## config.mk

```make
export PLATFORM = asap7
export DESIGN_NAME = alu_8bit_scheduler
export DESIGN_NICKNAME = d
export VERILOG_FILES = /design/src/rtl/alu_sched_pkg.sv /design/src/rtl/rr_arbiter.sv /design/src/rtl/alu_8bit_scheduler.sv
export SDC_FILE = /design/constraint.sdc
export NUM_CORES = 1
export LEC_CHECK = 0
export ABC_AREA = 0
export BUFFER_PORTS_ARGS = -buffer_cell BUFx2_ASAP7_75t_R
export CAP_MARGIN = 20
export CELL_PAD_IN_SITES_DETAIL_PLACEMENT = 0
export CELL_PAD_IN_SITES_GLOBAL_PLACEMENT = 1
export CORE_MARGIN = 1
export CORE_UTILIZATION = 42
export CORNER = TC
export DETAILED_ROUTE_END_ITERATION = 6
export PLACE_DENSITY = 0.92
export SKIP_CTS_REPAIR_TIMING = 1
export SYNTH_ARGS = -nofsm -noshare
export SYNTH_HDL_FRONTEND = slang
export SYNTH_SLANG_ARGS = --single-unit
```

## constraint.sdc

```tcl
# times in ps, capacitances in fF
create_clock -name clk -period 439 [get_ports clk]
set_input_delay 21.95 -clock clk [delete_from_list [all_inputs] [get_ports clk]]
set_output_delay 21.95 -clock clk [all_outputs]
set_load 1 [all_outputs]
```

## src/rtl/alu_sched_pkg.sv

```systemverilog
// Shared definitions for the round-robin ALU scheduler: FSM states, opcodes, datapath width.
package alu_sched_pkg;

    localparam int unsigned ALU_W = 8;

    localparam logic [1:0] OP_ADD = 2'b00;
    localparam logic [1:0] OP_SUB = 2'b01;
    localparam logic [1:0] OP_AND = 2'b10;
    localparam logic [1:0] OP_OR  = 2'b11;

    typedef enum logic [1:0] {
        IDLE = 2'd0,
        WAIT = 2'd1,
        RESP = 2'd2
    } state_t;

endpackage

```

## src/rtl/rr_arbiter.sv

```systemverilog
// Combinational round-robin arbiter: first set request at or above ptr, wrapping at N.
module rr_arbiter #(
    parameter int unsigned N  = 4,
    parameter int unsigned IW = $clog2(N)
) (
    input  logic [N-1:0]  req,
    input  logic [IW-1:0] ptr,
    output logic [N-1:0]  gnt,
    output logic [IW-1:0] gnt_idx,
    output logic          any
);

    always_comb begin
        logic [IW-1:0] sel;
        gnt     = '0;
        gnt_idx = '0;
        any     = 1'b0;
        sel     = '0;
        for (int unsigned i = 0; i < N; i++) begin
            sel = IW'((32'(ptr) + i) % N);
            if (!any && req[sel]) begin
                any      = 1'b1;
                gnt[sel] = 1'b1;
                gnt_idx  = sel;
            end
        end
    end

endmodule

```

## src/rtl/alu_8bit_scheduler.sv

```systemverilog
// Shares one 8-bit ALU among NREQ requesters: round-robin launch, fixed-latency capture,
// tagged response with valid/ready backpressure.
module alu_8bit_scheduler
    import alu_sched_pkg::*;
#(
    parameter int unsigned NREQ    = 4,
    parameter int unsigned ALU_LAT = 1
) (
    input  logic                    clk,
    input  logic                    rst_n,
    input  logic [NREQ-1:0]         req_valid,
    output logic [NREQ-1:0]         req_ready,
    input  logic [ALU_W*NREQ-1:0]   req_a,
    input  logic [ALU_W*NREQ-1:0]   req_b,
    input  logic [2*NREQ-1:0]       req_op,
    output logic                    rsp_valid,
    input  logic                    rsp_ready,
    output logic [$clog2(NREQ)-1:0] rsp_id,
    output logic [ALU_W-1:0]        rsp_result,
    output logic                    rsp_carry,
    output logic                    rsp_zero,
    output logic                    rsp_overflow,
    output logic [ALU_W-1:0]        alu_a,
    output logic [ALU_W-1:0]        alu_b,
    output logic [1:0]              alu_op,
    input  logic [ALU_W-1:0]        alu_result,
    input  logic                    alu_carry,
    input  logic                    alu_zero,
    input  logic                    alu_overflow,
    output logic                    busy,
    output logic [15:0]             op_count
);

    localparam int unsigned IW = $clog2(NREQ);

    state_t           state_q, state_d;
    logic [IW-1:0]    ptr_q, ptr_d;
    logic [1:0]       wcnt_q, wcnt_d;
    logic [ALU_W-1:0] alu_a_q, alu_a_d, alu_b_q, alu_b_d;
    logic [1:0]       alu_op_q, alu_op_d;
    logic             rsp_valid_q, rsp_valid_d;
    logic [IW-1:0]    rsp_id_q, rsp_id_d;
    logic [ALU_W-1:0] rsp_result_q, rsp_result_d;
    logic             rsp_carry_q, rsp_carry_d;
    logic             rsp_zero_q, rsp_zero_d;
    logic             rsp_overflow_q, rsp_overflow_d;
    logic [15:0]      op_count_q, op_count_d;

    logic [NREQ-1:0]  gnt;
    logic [IW-1:0]    gnt_idx;
    logic             gnt_any;

    rr_arbiter #(
        .N  (NREQ),
        .IW (IW)
    ) u_arb (
        .req     (req_valid),
        .ptr     (ptr_q),
        .gnt     (gnt),
        .gnt_idx (gnt_idx),
        .any     (gnt_any)
    );

    // Gated by rst_n so no grant is offered while the registers are held in reset.
    assign req_ready = (rst_n && state_q == IDLE) ? gnt : '0;

    always_comb begin
        state_d        = state_q;
        ptr_d          = ptr_q;
        wcnt_d         = wcnt_q;
        alu_a_d        = alu_a_q;
        alu_b_d        = alu_b_q;
        alu_op_d       = alu_op_q;
        rsp_valid_d    = rsp_valid_q;
        rsp_id_d       = rsp_id_q;
        rsp_result_d   = rsp_result_q;
        rsp_carry_d    = rsp_carry_q;
        rsp_zero_d     = rsp_zero_q;
        rsp_overflow_d = rsp_overflow_q;
        op_count_d     = op_count_q;
        case (state_q)
            IDLE: begin
                if (gnt_any) begin
                    alu_a_d  = req_a[{gnt_idx, 3'b000} +: ALU_W];
                    alu_b_d  = req_b[{gnt_idx, 3'b000} +: ALU_W];
                    alu_op_d = req_op[{gnt_idx, 1'b0} +: 2];
                    rsp_id_d = gnt_idx;
                    ptr_d    = (gnt_idx == IW'(NREQ - 1)) ? '0 : gnt_idx + IW'(1);
                    wcnt_d   = 2'(ALU_LAT - 1);
                    state_d  = WAIT;
                end
            end
            WAIT: begin
                if (wcnt_q != 2'd0) begin
                    wcnt_d = wcnt_q - 2'd1;
                end else begin
                    rsp_result_d   = alu_result;
                    rsp_carry_d    = alu_carry;
                    rsp_zero_d     = alu_zero;
                    rsp_overflow_d = alu_overflow;
                    rsp_valid_d    = 1'b1;
                    state_d        = RESP;
                end
            end
            RESP: begin
                if (rsp_ready) begin
                    rsp_valid_d = 1'b0;
                    op_count_d  = op_count_q + 16'd1;
                    state_d     = IDLE;
                end
            end
            default: state_d = IDLE;
        endcase
    end

    always_ff @(posedge clk or negedge rst_n) begin
        if (!rst_n) begin
            state_q        <= IDLE;
            ptr_q          <= '0;
            wcnt_q         <= '0;
            alu_a_q        <= '0;
            alu_b_q        <= '0;
            alu_op_q       <= '0;
            rsp_valid_q    <= 1'b0;
            rsp_id_q       <= '0;
            rsp_result_q   <= '0;
            rsp_carry_q    <= 1'b0;
            rsp_zero_q     <= 1'b0;
            rsp_overflow_q <= 1'b0;
            op_count_q     <= '0;
        end else begin
            state_q        <= state_d;
            ptr_q          <= ptr_d;
            wcnt_q         <= wcnt_d;
            alu_a_q        <= alu_a_d;
            alu_b_q        <= alu_b_d;
            alu_op_q       <= alu_op_d;
            rsp_valid_q    <= rsp_valid_d;
            rsp_id_q       <= rsp_id_d;
            rsp_result_q   <= rsp_result_d;
            rsp_carry_q    <= rsp_carry_d;
            rsp_zero_q     <= rsp_zero_d;
            rsp_overflow_q <= rsp_overflow_d;
            op_count_q     <= op_count_d;
        end
    end

    assign alu_a        = alu_a_q;
    assign alu_b        = alu_b_q;
    assign alu_op       = alu_op_q;
    assign rsp_valid    = rsp_valid_q;
    assign rsp_id       = rsp_id_q;
    assign rsp_result   = rsp_result_q;
    assign rsp_carry    = rsp_carry_q;
    assign rsp_zero     = rsp_zero_q;
    assign rsp_overflow = rsp_overflow_q;
    assign busy         = (state_q != IDLE);
    assign op_count     = op_count_q;

endmodule

```

## asap7_excerpts/config.mk

```make
# From asap7/config.mk (excerpt)
# The design's config.mk overrides what is set with ?=.
export DONT_USE_CELLS          = *x1p*_ASAP7* *xp*_ASAP7*
export DONT_USE_CELLS          += SDF* ICG*
export MIN_ROUTING_LAYER       ?= M2
export MIN_CLK_ROUTING_LAYER   ?= M4
export MAX_ROUTING_LAYER       ?= M7
```

## asap7_excerpts/tech.lef

```lef
# From asap7/lef/asap7_tech_1x_201209.lef (excerpt)
LAYER M2
  TYPE ROUTING ;
  DIRECTION HORIZONTAL ;
  WIDTH 0.018 ;
  PITCH 0.045 0.036 ;
END M2
LAYER M3
  TYPE ROUTING ;
  DIRECTION VERTICAL ;
  PITCH 0.036 ;
  WIDTH 0.018 ;
END M3
LAYER M4
  TYPE ROUTING ;
  DIRECTION HORIZONTAL ;
  PITCH 0.048 ;
  WIDTH 0.024 ;
END M4
LAYER M5
  TYPE ROUTING ;
  DIRECTION VERTICAL ;
  PITCH 0.048 ;
  WIDTH 0.024 ;
END M5
LAYER M6
  TYPE ROUTING ;
  DIRECTION HORIZONTAL ;
  PITCH 0.064 ;
  WIDTH 0.032 ;
END M6
LAYER M7
  TYPE ROUTING ;
  DIRECTION VERTICAL ;
  PITCH 0.064 ;
  WIDTH 0.032 ;
  TYPE ROUTING ;
  DIRECTION VERTICAL ;
END M7
# From asap7/lef/asap7sc7p5t_28_R_1x_220121a.lef (excerpt)
SITE asap7sc7p5t
  CLASS CORE ;
  SIZE 0.054 BY 0.270 ;
END asap7sc7p5t
```

## asap7_excerpts/setRC.tcl

```tcl
# From asap7/setRC.tcl (excerpt)
# Resistance in kohm and capacitance in fF, per um of wire. Final timing uses extracted values instead.
set_layer_rc -layer M2 -resistance 4.62311E-02 -capacitance 1.84542E-01
set_layer_rc -layer M3 -resistance 3.63251E-02 -capacitance 1.53955E-01
set_layer_rc -layer M4 -resistance 2.03083E-02 -capacitance 1.89434E-01
set_layer_rc -layer M5 -resistance 1.93005E-02 -capacitance 1.71593E-01
set_layer_rc -layer M6 -resistance 1.18619E-02 -capacitance 1.76146E-01
set_layer_rc -layer M7 -resistance 1.25311E-02 -capacitance 1.47030E-01
set_wire_rc -signal -resistance 3.23151E-02 -capacitance 1.73323E-01
set_wire_rc -clock -resistance 5.13971E-02 -capacitance 1.44549E-01
```

## asap7_excerpts/cells.lib

```liberty
/* Parts of the Liberty data used for synthesis and timing (excerpt, values as in the source). It
   holds, for a selection of cell families, the type with the most instances after synthesis of run
   1. Some cells of the worst setup path after synthesis of run 1 are included. Delay tables are
   given for some arcs of that path, cut to the rows and columns near its slews and loads. Where
   several tables fit an arc's edges, the slowest sets its delay; tables that set no delay on this
   path are left out. Further tables are examples, with their first few index points only. All files
   have the units and conditions of the first. Everything else is left out. */
/* asap7/lib/NLDM/asap7sc7p5t_AO_RVT_TT_nldm_211120.lib.gz */
library (asap7sc7p5t_AO_RVT_TT_nldm_211120) {
  delay_model : table_lookup;
  capacitive_load_unit (1,ff);
  leakage_power_unit : "1pW";
  time_unit : "1ps";
  voltage_unit : "1V";
  nom_temperature : 25;
  nom_voltage : 0.7;
  operating_conditions (PVT_0P7V_25C) {
    process : 1;
    temperature : 25;
    voltage : 0.7;
  }
  cell (AO21x1_ASAP7_75t_R) {
    area : 0.08748;
    leakage_power () {
      value : 121.333;
    }
    pin (Y) {
      direction : output;
      function : "(A1 * A2) + (B)";
      max_capacitance : 46.08;
    }
    pin (A1) {
      direction : input;
      capacitance : 0.556025;
    }
    pin (A2) {
      direction : input;
      capacitance : 0.57002;
    }
    pin (B) {
      direction : input;
      capacitance : 0.570737;
    }
  }
}
/* asap7/lib/NLDM/asap7sc7p5t_INVBUF_RVT_TT_nldm_220122.lib.gz */
library (asap7sc7p5t_INVBUF_RVT_TT_nldm_211120) {
  cell (BUFx2_ASAP7_75t_R) {
    area : 0.0729;
    leakage_power () {
      value : 136.426;
    }
    pin (Y) {
      direction : output;
      function : "A";
      max_capacitance : 92.16;
    }
    pin (A) {
      direction : input;
      capacitance : 0.534279;
    }
  }
  cell (INVx1_ASAP7_75t_R) {
    area : 0.04374;
    leakage_power () {
      value : 51.1588;
    }
    pin (Y) {
      direction : output;
      function : "!A";
      max_capacitance : 46.08;
    }
    pin (A) {
      direction : input;
      capacitance : 0.619928;
    }
  }
}
/* asap7/lib/NLDM/asap7sc7p5t_OA_RVT_TT_nldm_211120.lib.gz */
library (asap7sc7p5t_OA_RVT_TT_nldm_211120) {
  cell (OA211x2_ASAP7_75t_R) {
    area : 0.11664;
    leakage_power () {
      value : 158.446;
    }
    pin (Y) {
      direction : output;
      function : "(A1 * B * C) + (A2 * B * C)";
      max_capacitance : 92.16;
    }
    pin (A1) {
      direction : input;
      capacitance : 0.488092;
    }
    pin (A2) {
      direction : input;
      capacitance : 0.516908;
    }
    pin (B) {
      direction : input;
      capacitance : 0.393812;
    }
    pin (C) {
      direction : input;
      capacitance : 0.404454;
    }
  }
}
/* asap7/lib/NLDM/asap7sc7p5t_SEQ_RVT_TT_nldm_220123.lib */
library (asap7sc7p5t_SEQ_RVT_TT_nldm_220123) {
  lu_table_template (delay_template_7x7) {
    variable_1 : input_net_transition;
    variable_2 : total_output_net_capacitance;
  }
  power_lut_template (passive_power_template_7x1) {
    variable_1 : input_transition_time;
  }
  cell (DFFASRHQNx1_ASAP7_75t_R) {
    area : 0.37908;
    leakage_power () {
      value : 288.555;
    }
    pin (QN) {
      direction : output;
      function : "IQN";
      max_capacitance : 46.08;
      timing () {
        related_pin : "CLK";
        timing_sense : non_unate;
        timing_type : rising_edge;
        cell_fall (delay_template_7x7) {
          index_1 ("5, 10, 20");
          index_2 ("2.88, 5.76");
          values ( \
            "67.2161, 80.6453", \
            "68.9454, 82.3745", \
            "72.3062, 85.7377" \
          );
        }
      }
    }
    pin (CLK) {
      direction : input;
      capacitance : 0.462899;
      internal_power () {
        when : "(!D * !RESETN * !SETN * !QN)";
        rise_power (passive_power_template_7x1) {
          index_1 ("5, 10, 20");
          values ( \
            "0.267014, 0.264108, 0.259228" \
          );
        }
      }
    }
    pin (D) {
      direction : input;
      capacitance : 0.561679;
    }
    pin (RESETN) {
      direction : input;
      capacitance : 0.73979;
    }
    pin (SETN) {
      direction : input;
      capacitance : 1.07945;
    }
    ff (IQN,IQNN) {
      clear : "!SETN";
      clocked_on : "CLK";
      next_state : "!D";
      preset : "!RESETN";
    }
  }
}
/* asap7/lib/NLDM/asap7sc7p5t_SIMPLE_RVT_TT_nldm_211120.lib.gz */
library (asap7sc7p5t_SIMPLE_RVT_TT_nldm_211120) {
  lu_table_template (delay_template_7x7_x1) {
    variable_1 : input_net_transition;
    variable_2 : total_output_net_capacitance;
  }
  cell (OR3x1_ASAP7_75t_R) {
    area : 0.08748;
    pin (Y) {
      direction : output;
      function : "(A) + (B) + (C)";
      max_capacitance : 46.08;
      timing () {
        related_pin : "B";
        timing_sense : positive_unate;
        timing_type : combinational;
        cell_fall (delay_template_7x7_x1) {
          index_1 ("20, 40, 80");
          index_2 ("0.72, 1.44, 2.88");
          values ( \
            "30.9661, 34.5532, 40.4876", \
            "35.4464, 39.0772, 45.0603", \
            "42.1911, 46.0072, 52.2006" \
          );
        }
      }
      timing () {
        related_pin : "C";
        timing_sense : positive_unate;
        timing_type : combinational;
        cell_fall (delay_template_7x7_x1) {
          index_1 ("20, 40");
          index_2 ("1.44, 2.88");
          values ( \
            "34.7543, 40.6799", \
            "38.4776, 44.4442" \
          );
        }
      }
    }
    pin (A) {
      direction : input;
      capacitance : 0.591509;
    }
    pin (B) {
      direction : input;
      capacitance : 0.553062;
    }
    pin (C) {
      direction : input;
      capacitance : 0.553348;
    }
  }
  cell (OR5x1_ASAP7_75t_R) {
    area : 0.11664;
    pin (Y) {
      direction : output;
      function : "(A) + (B) + (C) + (D) + (E)";
      max_capacitance : 46.08;
      timing () {
        related_pin : "B";
        timing_sense : positive_unate;
        timing_type : combinational;
        cell_fall (delay_template_7x7_x1) {
          index_1 ("20, 40");
          index_2 ("1.44, 2.88");
          values ( \
            "48.015, 55.2629", \
            "52.3407, 59.5825" \
          );
        }
      }
      timing () {
        related_pin : "D";
        timing_sense : positive_unate;
        timing_type : combinational;
        cell_fall (delay_template_7x7_x1) {
          index_1 ("10, 20, 40");
          index_2 ("2.88, 5.76");
          values ( \
            "57.6235, 69.4994", \
            "59.6515, 71.5095", \
            "63.1926, 75.0521" \
          );
        }
      }
    }
    pin (A) {
      direction : input;
      capacitance : 0.516661;
    }
    pin (B) {
      direction : input;
      capacitance : 0.469667;
    }
    pin (C) {
      direction : input;
      capacitance : 0.468006;
    }
    pin (D) {
      direction : input;
      capacitance : 0.468636;
    }
    pin (E) {
      direction : input;
      capacitance : 0.505944;
    }
  }
  cell (XNOR2x1_ASAP7_75t_R) {
    area : 0.17496;
    pin (Y) {
      direction : output;
      function : "(A * B) + (!A * !B)";
      max_capacitance : 46.08;
      timing () {
        related_pin : "B";
        timing_sense : negative_unate;
        timing_type : combinational;
        when : "!A";
        cell_rise (delay_template_7x7_x1) {
          index_1 ("20, 40, 80");
          index_2 ("0.72, 1.44");
          values ( \
            "13.9732, 17.0987", \
            "17.5456, 21.2578", \
            "22.6463, 27.2954" \
          );
        }
      }
    }
    pin (A) {
      direction : input;
      capacitance : 1.51956;
    }
    pin (B) {
      direction : input;
      capacitance : 1.51635;
    }
  }
}
```

---- Yosys cells after proc, flatten, opt, wreduce, memory -nomap -nowiden ----
Cells that the tools add are included.
word-level totals
  bits in registers ....................... 54
  bits of input ports ..................... 90
  logic and storage cells ................. 103
cells by class
  $add $sub $neg .......................... 6
  magnitude comparators ................... 8
  equality and inequality tests ........... 7
  shift-type cells ........................ 3
  mux-type cells .......................... 40
  bitwise operators ....................... 4
  reduce and logical (&&, ||, !) cells .... 22
operators by type and width
  kind                   count
  $shiftx 32x6->8        2
  $mux 2                 10
  $mux 4                 5
  $add 16x1->16 const B  1
  $mux 1                 14
  $lt 2x3->1 const B     4
  $or 4x4->4             3
  $reduce_and 3->1       3
  $bmux 1 s2             4
  $demux 1 s2            4
  $ge 2x1->1 const B     4
  $logic_and 1x1->1      8
  $ne 2x2->1 const B     4
  $reduce_bool 2->1      4
  $shiftx 8x4->2         1
  $pmux 2 s3             1
  $reduce_and 2->1       3
  $add 2x1->2 const B    2
  $add 2x2->2 const B    2
  $eq 2x2->1 const B     2
  $pmux 2 s2             1
  $logic_not 1->1        3
  $eq 2x1->1 const B     1
  $logic_not 2->1        1
  3 further kinds        3

---- Logic depth before layout (Yosys ltp) ----
Gate-level depths: netlist of run 1.
  depth after elaboration ................. 14
  mapped depth ............................ 8
  depth with buffers taken out ............ 5

---- Hierarchy ----
Synthesis of run 1 repeated with hierarchy kept, for this count alone.
second synthesis, totals
  cell total of the unflattened synthesis .. 361
  area total of the unflattened synthesis .. 49.003 um^2
by module, submodules not included
  module              instances  cells each  area each (um^2)  sequential area each (um^2)
  alu_8bit_scheduler  1          328         45.300            20.470
  rr_arbiter          1          33          3.703             0.000

---- Least setup slack after synthesis of run 1 ----
OpenSTA, ideal clock, no wires.
  path type ............................... register -> register
  from .................................... register op_count_q[1], in the netlist op_count[1]
  to ...................................... register op_count_q[15], in the netlist op_count[15]
  setup time .............................. 24.6 ps
  arrival time ............................ 276.8 ps
  slack ................................... 137.6 ps
  stages on the path, launching flop included .. 6
  buffers on the path ..................... 0
  path through ............................ DFFASRHQNx1 OR3x1 OR5x1 OR5x1 OR3x1 XNOR2x1
between the ends
  cells in the longest elaborated chain, start to end .. 1
RTL lines
  item                    RTL line                   text
  from (decl)             alu_8bit_scheduler.sv:47   logic [15:0] op_count_q, op_count_d;
  from (signal assigned)  alu_8bit_scheduler.sv:144  op_count_q <= op_count_d;
  $add 16x1->16           alu_8bit_scheduler.sv:108  op_count_d = op_count_q + 16'd1;
No other way between the ends.
A chain may end at the register's enable or synchronous reset.

---- Worst setup path after layout of run 1 ----
  from .................................... register ptr_q[1]
  to ...................................... output port req_ready[3]
between the ends
  cells in the longest elaborated chain, start to end .. 13
  elaborated cells on any way between the ends .. 48
  classes of those cells .................. 3 x add/sub; 8 x order compare; 24 x mux; 3 x bitwise; 10 x reduce/logical
RTL lines
  item                                                 RTL line                   text
  from (decl)                                          alu_8bit_scheduler.sv:37   logic [IW-1:0] ptr_q, ptr_d;
  from (signal assigned)                               alu_8bit_scheduler.sv:133  ptr_q <= ptr_d;
  branches (longest 11 deep; another with $lt 2x3->1)  --
  $mux 4 (*)                                           rr_arbiter.sv:21           if (!any && req[sel]) begin
  $mux 4 (*)                                           alu_8bit_scheduler.sv:65   assign req_ready = (rst_n && state_q == IDLE) ? gnt : '0;
  to (decl)                                            alu_8bit_scheduler.sv:12   output logic [NREQ-1:0] req_ready,
Mark *: on every way between the ends. The select of a mux whose other input is x is not followed.

---- The excerpt's cells in the synthesized netlist of run 1 ----
instances and area
  cell type                      count  total area (um^2)
  OA211x2                        73     8.515
  INVx1                          58     2.537
  DFFASRHQNx1                    54     20.470
  AO21x1                         35     3.062
  BUFx2                          29     2.114
  OR3x1                          9      0.787
  OR5x1                          4      0.467
  XNOR2x1                        2      0.350
  types not in the excerpt (19)  113    11.839
  total                          377    50.141

---- Cell delays on the worst setup path before layout of run 1 ----
OpenSTA, ideal clock, no wires.
start of the path
  path type ............................... register -> register
  clock arrival at the launching flip-flop .. 0.0 ps
arcs
  cell type    arc      transitions  input slew (ps)  fanout  output load (fF)  arc delay (ps)
  DFFASRHQNx1  CLK->QN  rise->fall   0.0              4       2.98              65.9
  OR3x1        B->Y     fall->fall   38.8             3       1.93              40.8
  OR5x1        D->Y     fall->fall   20.5             5       3.43              62.0
  OR5x1        B->Y     fall->fall   35.2             3       2.34              55.8
  OR3x1        C->Y     fall->fall   28.0             2       2.04              38.7
  XNOR2x1      B->Y     fall->rise   21.1             1       0.56              13.5
end of the path
  arrival time ............................ 276.8 ps
  required time ........................... 414.4 ps
  slack ................................... 137.6 ps

==> impl_metrics.ini, run 1 <==
[run_status]
status = finished, final reports clean

[sta]
max_freq_ghz = 2.53
slew_viol_final = 0
finalSetupViolCount = 0
layout_min_cycle_time_ps = 396
fin_worst_skew_ps = 3.97
rsz0062_at_grt = no
final_hold_viol_count = 0
fin_crit_sh_pct = 90.1
fin_tns_setup_ps = 0
relSlewSlack_pct = 50.4
tightest_slew_ps = 159

[placed_design]
port_buffers = 142
gp_congestion = 0.533
post-dp-hpwl_um = 943

[power_and_ir_drop]
power_density_mw_per_mm2 = 13300
p_leak_nw = 43.4
fin_total_pwr_uw = 870
ir_worst_vdd_mv = 6.01

[clock_network]
numCtsBuffers = 5
cts_max_level = 2
clkLatencyLatePin_ps = 59
cts-root-buf = BUFx4
cts_tree = built
cts_sinks = 54
path_clk_slew_ps = 32
clockBufferDepth = 2

[route]
drtAntennaViolNets = 0
wl_per_cell_um = 1.95
wl_m4_um = 171
drc = 0
wl_mm = 1.26
firstDrtPassIters = 4
wl_m2_um = 430
wl_m3_um = 597
vias_per_cell = 6.61
dr.first_iter.drc_count = 90
num_vias = 4286

[synth]
synth_area_leaders = DFFASRHQNx1, OA211x2, AO21x1, INVx1, BUFx2
syn_area_um2 = 50.1
ys_seq_area_share_pct = 40.8
synth_top_cell_by_area = DFFASRHQNx1
yosys_register_bits = 54
synth_cells = 377
yosysWarningCount = 1
synth_top_cell_area_share_pct = 40.8
synth_area_per_cell_um2 = 0.133
synth_cell_types = 27

[floorplan]
die_h_um = 12.9
initial_core_util_pct = 42.8
die_area_um2 = 167
core_um2 = 117
die_w_um = 12.9
rows = 40
num_io_pins = 143

[setup_path]
reg2regPathDepth = 5
critPathMaxStageDelay_ps = 95
path_buf_inv = 3
r2r-start = ptr_q[0]
path_delay_family = flip-flops
required_ps = 417
cp-start-kind = flip-flop
r2r-end = alu_b[1]
rrSetupSlack_ps = 83
crit_arrival_ps = 374
critPathCaptureType = output port
slowest_stage = DFFASRHQNx1
worstPathMaxFanout = 22
crit_chain = INVx2 -> AOI221x1 -> BUFx3 -> OA21x2 -> AND3x1 -> BUFx2
critPathKind = reg2out

[finish]
syn2layout_area_growth_pct = 30.3
final_net_count = 657
layout.cells.most_common = BUFx2
antenna_cells = 0
fillCellCount = 631
layout_common_cells = BUFx2, OA211x2, INVx1, DFFASRHQNx1, TIEHIx1
drive_gt1_share_pct = 47.9

[global_route]
grtUsageTotal_pct = 9.08
overflow = 0
grt_pass1_wl_mm = 1.99
grt_max_degree = 55
grt_pass1_vias = 4127

[worst_hold_path]
whs_endpoint = alu_b[6]
hold_class = in2reg
hold_path_startpoint = req_b[14]
hold_depth = 3

[run]
maxCapViolations = 0
-- power breakdown --
part           switching (mW)  internal (mW)  total, mW
Sequential             0.0560          0.233      0.289
Clock                  0.0468         0.0391     0.0859
Combinational           0.233          0.262      0.495
Total                   0.336          0.534      0.870
-- kinds of logic after synthesis --
kind of cell	Yosys count	synth area share, %
XOR/XNOR	14	4.54
flip-flops	54	40.8
buffers and inverters	92	10.2
AO/OA/AOI/OAI	126	27.7
other	1	0.0872
AND/OR/NAND/NOR	90	16.7
-- state kept, by name (all words and copies together) (netlist names) --
name and cells:
op_count 16, alu_a 8, alu_b 8, rsp_result 8, alu_op 2, ptr_q 2
rsp_id 2, state_q 2, wcnt_q 2, rsp_carry 1, rsp_overflow 1, rsp_valid 1
rsp_zero 1
-- synthesized netlist by cell type (all sizes together) --
| master | instances |
|---|---|
| NOR2 | 3 |
| NAND2 | 24 |
| XNOR2 | 14 |
| DFFASRHQN | 54 |
| AOI221 | 2 |
| AND2 | 5 |
| AO22 | 2 |
| OA211 | 73 |
| NAND3 | 1 |
| AOI21 | 1 |
| OR5 | 4 |
| TIEHI | 1 |
| OR4 | 20 |
| AO221 | 2 |
| INV | 59 |
| AO21 | 35 |
| AND3 | 20 |
| OR3 | 9 |
| OAI22 | 1 |
| BUF | 33 |
| OAI21 | 4 |
| OR2 | 4 |
| OA21 | 6 |
-- worst reg2reg max path, stage by stage, from the launching register on --
cell and delay [ps]:
DFFASRHQNx1 96, AND3x1 32, AO221x1 32, AO21x1 47, NAND2x1 77, OA211x2 55
-- metrics by stage --
| step | cells | cell area, µm² | util (%) | hold slack (ps) | setup WS [ps] |
|---|---|---|---|---|---|
| finish | 648 | 65.3 | 55.7 | 5.35 | 43.3 |
| global route | 648 | 65.3 | 55.7 | 4.36 | 30.0 |
| CTS | 636 | 64.4 | 55.0 | -19.9 | 42.3 |
| detailed placement | 628 | 63.5 | 54.1 | 49.7 | 90.8 |
| global placement | 628 | 63.5 | 54.1 | 49.5 | 97.1 |
| floorplan | 430 | 52.5 | - | 0.787 | 138 |
-- worst max-delay path by stage --
stage | startpoint | to | slack, ps | cells after the start
finish | ptr_q[1] | req_ready[3] | 43 | 6
global route | ptr_q[1] | req_ready[1] | 30 | 6
CTS | ptr_q[1] | req_ready[3] | 42 | 6
detailed placement | ptr_q[0] | alu_op[1] | 91 | 5
global placement | ptr_q[1] | alu_b[2] | 97 | 6
floorplan | op_count[1] | op_count[15] | 138 | 5
-- per-layer routing --
metal | GRT usage (%) | share of wire (%) | up-vias
M5 | 2.93 | 5.1 | 0
M7 | 0 | 0 | -
M4 | 4.91 | 14 | 74
M3 | 17.7 | 47 | 307
M2 | 19.2 | 34 | 2253
M1 | - | - | 1652
M6 | 0 | 0 | 0
-- area by class of cell --
class                      instances  area, µm²  area share, %
clock inverter                     1     0.0875          0.134
timing repair buffer             163       12.1           18.5
clock buffer                       7      0.889           1.36
multi-input combinational        230       24.5           37.5
inverter                          59       2.60           3.97
tap                               80       2.33           3.57
sequential                        54       20.5           31.3
tie                               54       2.36           3.62
No activity file was read; power rests on OpenSTA's default activity.
==> inputs of run 2 (changes only) <==
--- a/config.mk
+++ b/config.mk
@@ -5,16 +5,16 @@
 export SDC_FILE = /design/constraint.sdc
 export NUM_CORES = 1
 export LEC_CHECK = 0
-export ABC_AREA = 0
+export ABC_AREA = 1
 export BUFFER_PORTS_ARGS = -buffer_cell BUFx2_ASAP7_75t_R
 export CAP_MARGIN = 20
 export CELL_PAD_IN_SITES_DETAIL_PLACEMENT = 0
 export CELL_PAD_IN_SITES_GLOBAL_PLACEMENT = 1
 export CORE_MARGIN = 1
-export CORE_UTILIZATION = 42
+export CORE_UTILIZATION = 44
 export CORNER = TC
 export DETAILED_ROUTE_END_ITERATION = 6
-export PLACE_DENSITY = 0.92
+export PLACE_DENSITY = 0.93
 export SKIP_CTS_REPAIR_TIMING = 1
 export SYNTH_ARGS = -nofsm -noshare
 export SYNTH_HDL_FRONTEND = slang
==> run 2 against run 1 <==
The flow now finishes with violations (hold timing). Largest cell class unchanged. Routed wire length down 2.1%. Final cell count up 20%. First-iteration DRC count down 26%. Fmax down 5.3%. Flip-flop and latch count unchanged. Global-route usage down 0.50 points. Hold slack worse by 5.8 ps. Register-to-register slack worse by 60 ps.
==> impl_metrics.ini, run 2 <==
[route]
wl_m3_um = 576
wl_mm = 1.24
dr.first_iter.drc_count = 67
wl_m2_um = 445
num_vias = 4498
drc = 0
firstDrtPassIters = 3
highest_layer = M5
wl_m4_um = 166
vias_per_cell = 5.77
drtAntennaViolNets = 0
wl_per_cell_um = 1.59

[sta]
rsz0062_at_grt = no
tightest_slew_ps = 192
fin_tns_setup_ps = 0
holdWs_ps = -0.474
finalSetupViolCount = 0
fin_crit_sh_pct = 95.2
relSlewSlack_pct = 40.0
fin_worst_skew_ps = 5.16
max_freq_ghz = 2.39
final_hold_viol_count = 1
slew_viol_final = 0
layout_min_cycle_time_ps = 418

[floorplan]
die_h_um = 13.5
rows = 42
die_area_um2 = 183
die_w_um = 13.5
core_um2 = 130
initial_core_util_pct = 44.9
num_io_pins = 143

[global_route]
overflow = 0
grt_pass1_vias = 4494
grt_pass1_wl_mm = 2.03
grt_max_degree = 55
grtUsageTotal_pct = 8.58

[setup_path]
critPathCaptureType = output port
cp-start-kind = flip-flop
crit_arrival_ps = 396
slowest_stage = DFFASRHQNx1
path_common_cell = NAND2x2
critPathKind = reg2out
worstPathMaxFanout = 16
required_ps = 417
critPathMaxStageDelay_ps = 64
crit_chain = BUFx6f -> INVx6 -> NAND2x2 -> NAND2x2 -> NOR2x1 -> OAI21x1 -> NOR2x1 -> NAND2x1 -> NAND2x2 -> BUFx4f -> AND3x1 -> BUFx2

[synth]
yosysWarningCount = 1
synth_cell_types = 29
synthArstFlopShare_pct = 100
synth_ff_type = DFFASRHQNx1
synth_area_leaders = DFFASRHQNx1, NAND2x1, AOI21x1, NOR2x1, INVx1
netlist_top_cells_count = NAND2x1, NOR2x1, AOI21x1
synth_top_cell_by_area = DFFASRHQNx1
synth_area_per_cell_um2 = 0.128
ys_seq_area_share_pct = 35.0
synth_most_common_cell = NAND2x1
synth_cells = 459
yosys_register_bits = 54
syn_area_um2 = 58.6
synth_top_cell_area_share_pct = 35.0

[clock_network]
clkLatencyLatePin_ps = 60
cts_tree = built
path_clk_slew_ps = 31
clockBufferDepth = 2
cts-root-buf = BUFx4
cts_max_level = 2
numCtsBuffers = 5
cts_sinks = 54

[placed_design]
port_buffers = 142
gp_congestion = 0.579
post-place-cells = 729
place_area_um2 = 72.3
post-dp-hpwl_um = 997

[finish]
final_area_um2 = 76.2
fin_util_pct = 58.5
final_net_count = 784
layout.cells.most_common = BUFx2
largest_reg_flops = 16
drive_gt1_share_pct = 36.0
layout_common_cells = BUFx2, NAND2x1, NOR2x1, AOI21x1, INVx1
antenna_cells = 0
syn2layout_area_growth_pct = 30.2
finalNonFillerCells = 779

[run_status]
status = finished, violations left
violations = hold timing

[run]
maxCapViolations = 0

[worst_hold_path]
hold_class = in2reg
run 2: cell types whose count changed after synthesis, moves of 7 or more:
cell,change
AND3x1,-7
AO21x1,-13
AOI21x1,+64
BUFx2,-20
NAND2x1,+63
NAND2x2,+16
NOR2x1,+66
OA211x2,-72
OAI21x1,+7
OR3x1,-8
OR4x1,-19
XNOR2x2,-12
XOR2x2,+11
run 2: worst paths after layout:
path	start	endpoint	slack, ps	cells past startpoint
min in group asynchronous	rst_n	op_count[4]	0.4	2
max	ptr_q[0]	req_ready[2]	21	12
max reg2reg	ptr_q[0]	alu_a[3]	23	15
min reg2reg	op_count[13]	op_count[13]	56	1
max in group asynchronous	rst_n	alu_a[5]	392	2
min	req_op[4]	alu_op[0]	-0.5	5
run 2: final cells by class:
cell class | instances | area, µm²
fillers | 695 | 54.2
multi-input cells | 318 | 32.4
flip-flops and latches | 54 | 20.5
repair buffers | 195 | 14.7
inverters | 66 | 3.03
well taps | 84 | 2.45
tie cells | 54 | 2.36
clock buffers | 6 | 0.583
clock inverters | 2 | 0.160
run 2: through the flow:
step	worst slack, ps	hold slack, ps
2_1_floorplan	100	0.787
3_5_place_dp	39.3	46.9
3_3_place_gp	47.4	46.7
4_1_cts	12.2	-23.6
6_report	21.1	-0.474
5_1_grt	0.385	0.0311
run 2: metal layers:
metal / vias to the layer above / GRT usage (%)
M7: - / 0
M6: 0 / 0
M5: 0 / 2.82
M4: 59 / 4.64
M3: 269 / 16.3
M2: 2344 / 18.6
M1: 1826 / -
run 2: critical path, delay by kind of cell (launching register included):
family	cells	cell delay, ps
flip-flops	1	64
AO/OA/AOI/OAI	1	26
buffers and inverters	4	107
AND/OR/NAND/NOR	7	131
run 2: logic make-up after synthesis:
group | count (synthesis) | share of synthesized area [%]
xor+xnor | 12 | 3.31
other cells | 1 | 0.0747
flops | 54 | 35.0
compound gates | 100 | 18.8
buf+inv | 86 | 9.56
simple gates | 206 | 33.3
Power of run 2 is left out: the tool's default activity adds up to more than one toggle a clock period on the data nets, which glitch-free logic cannot reach.
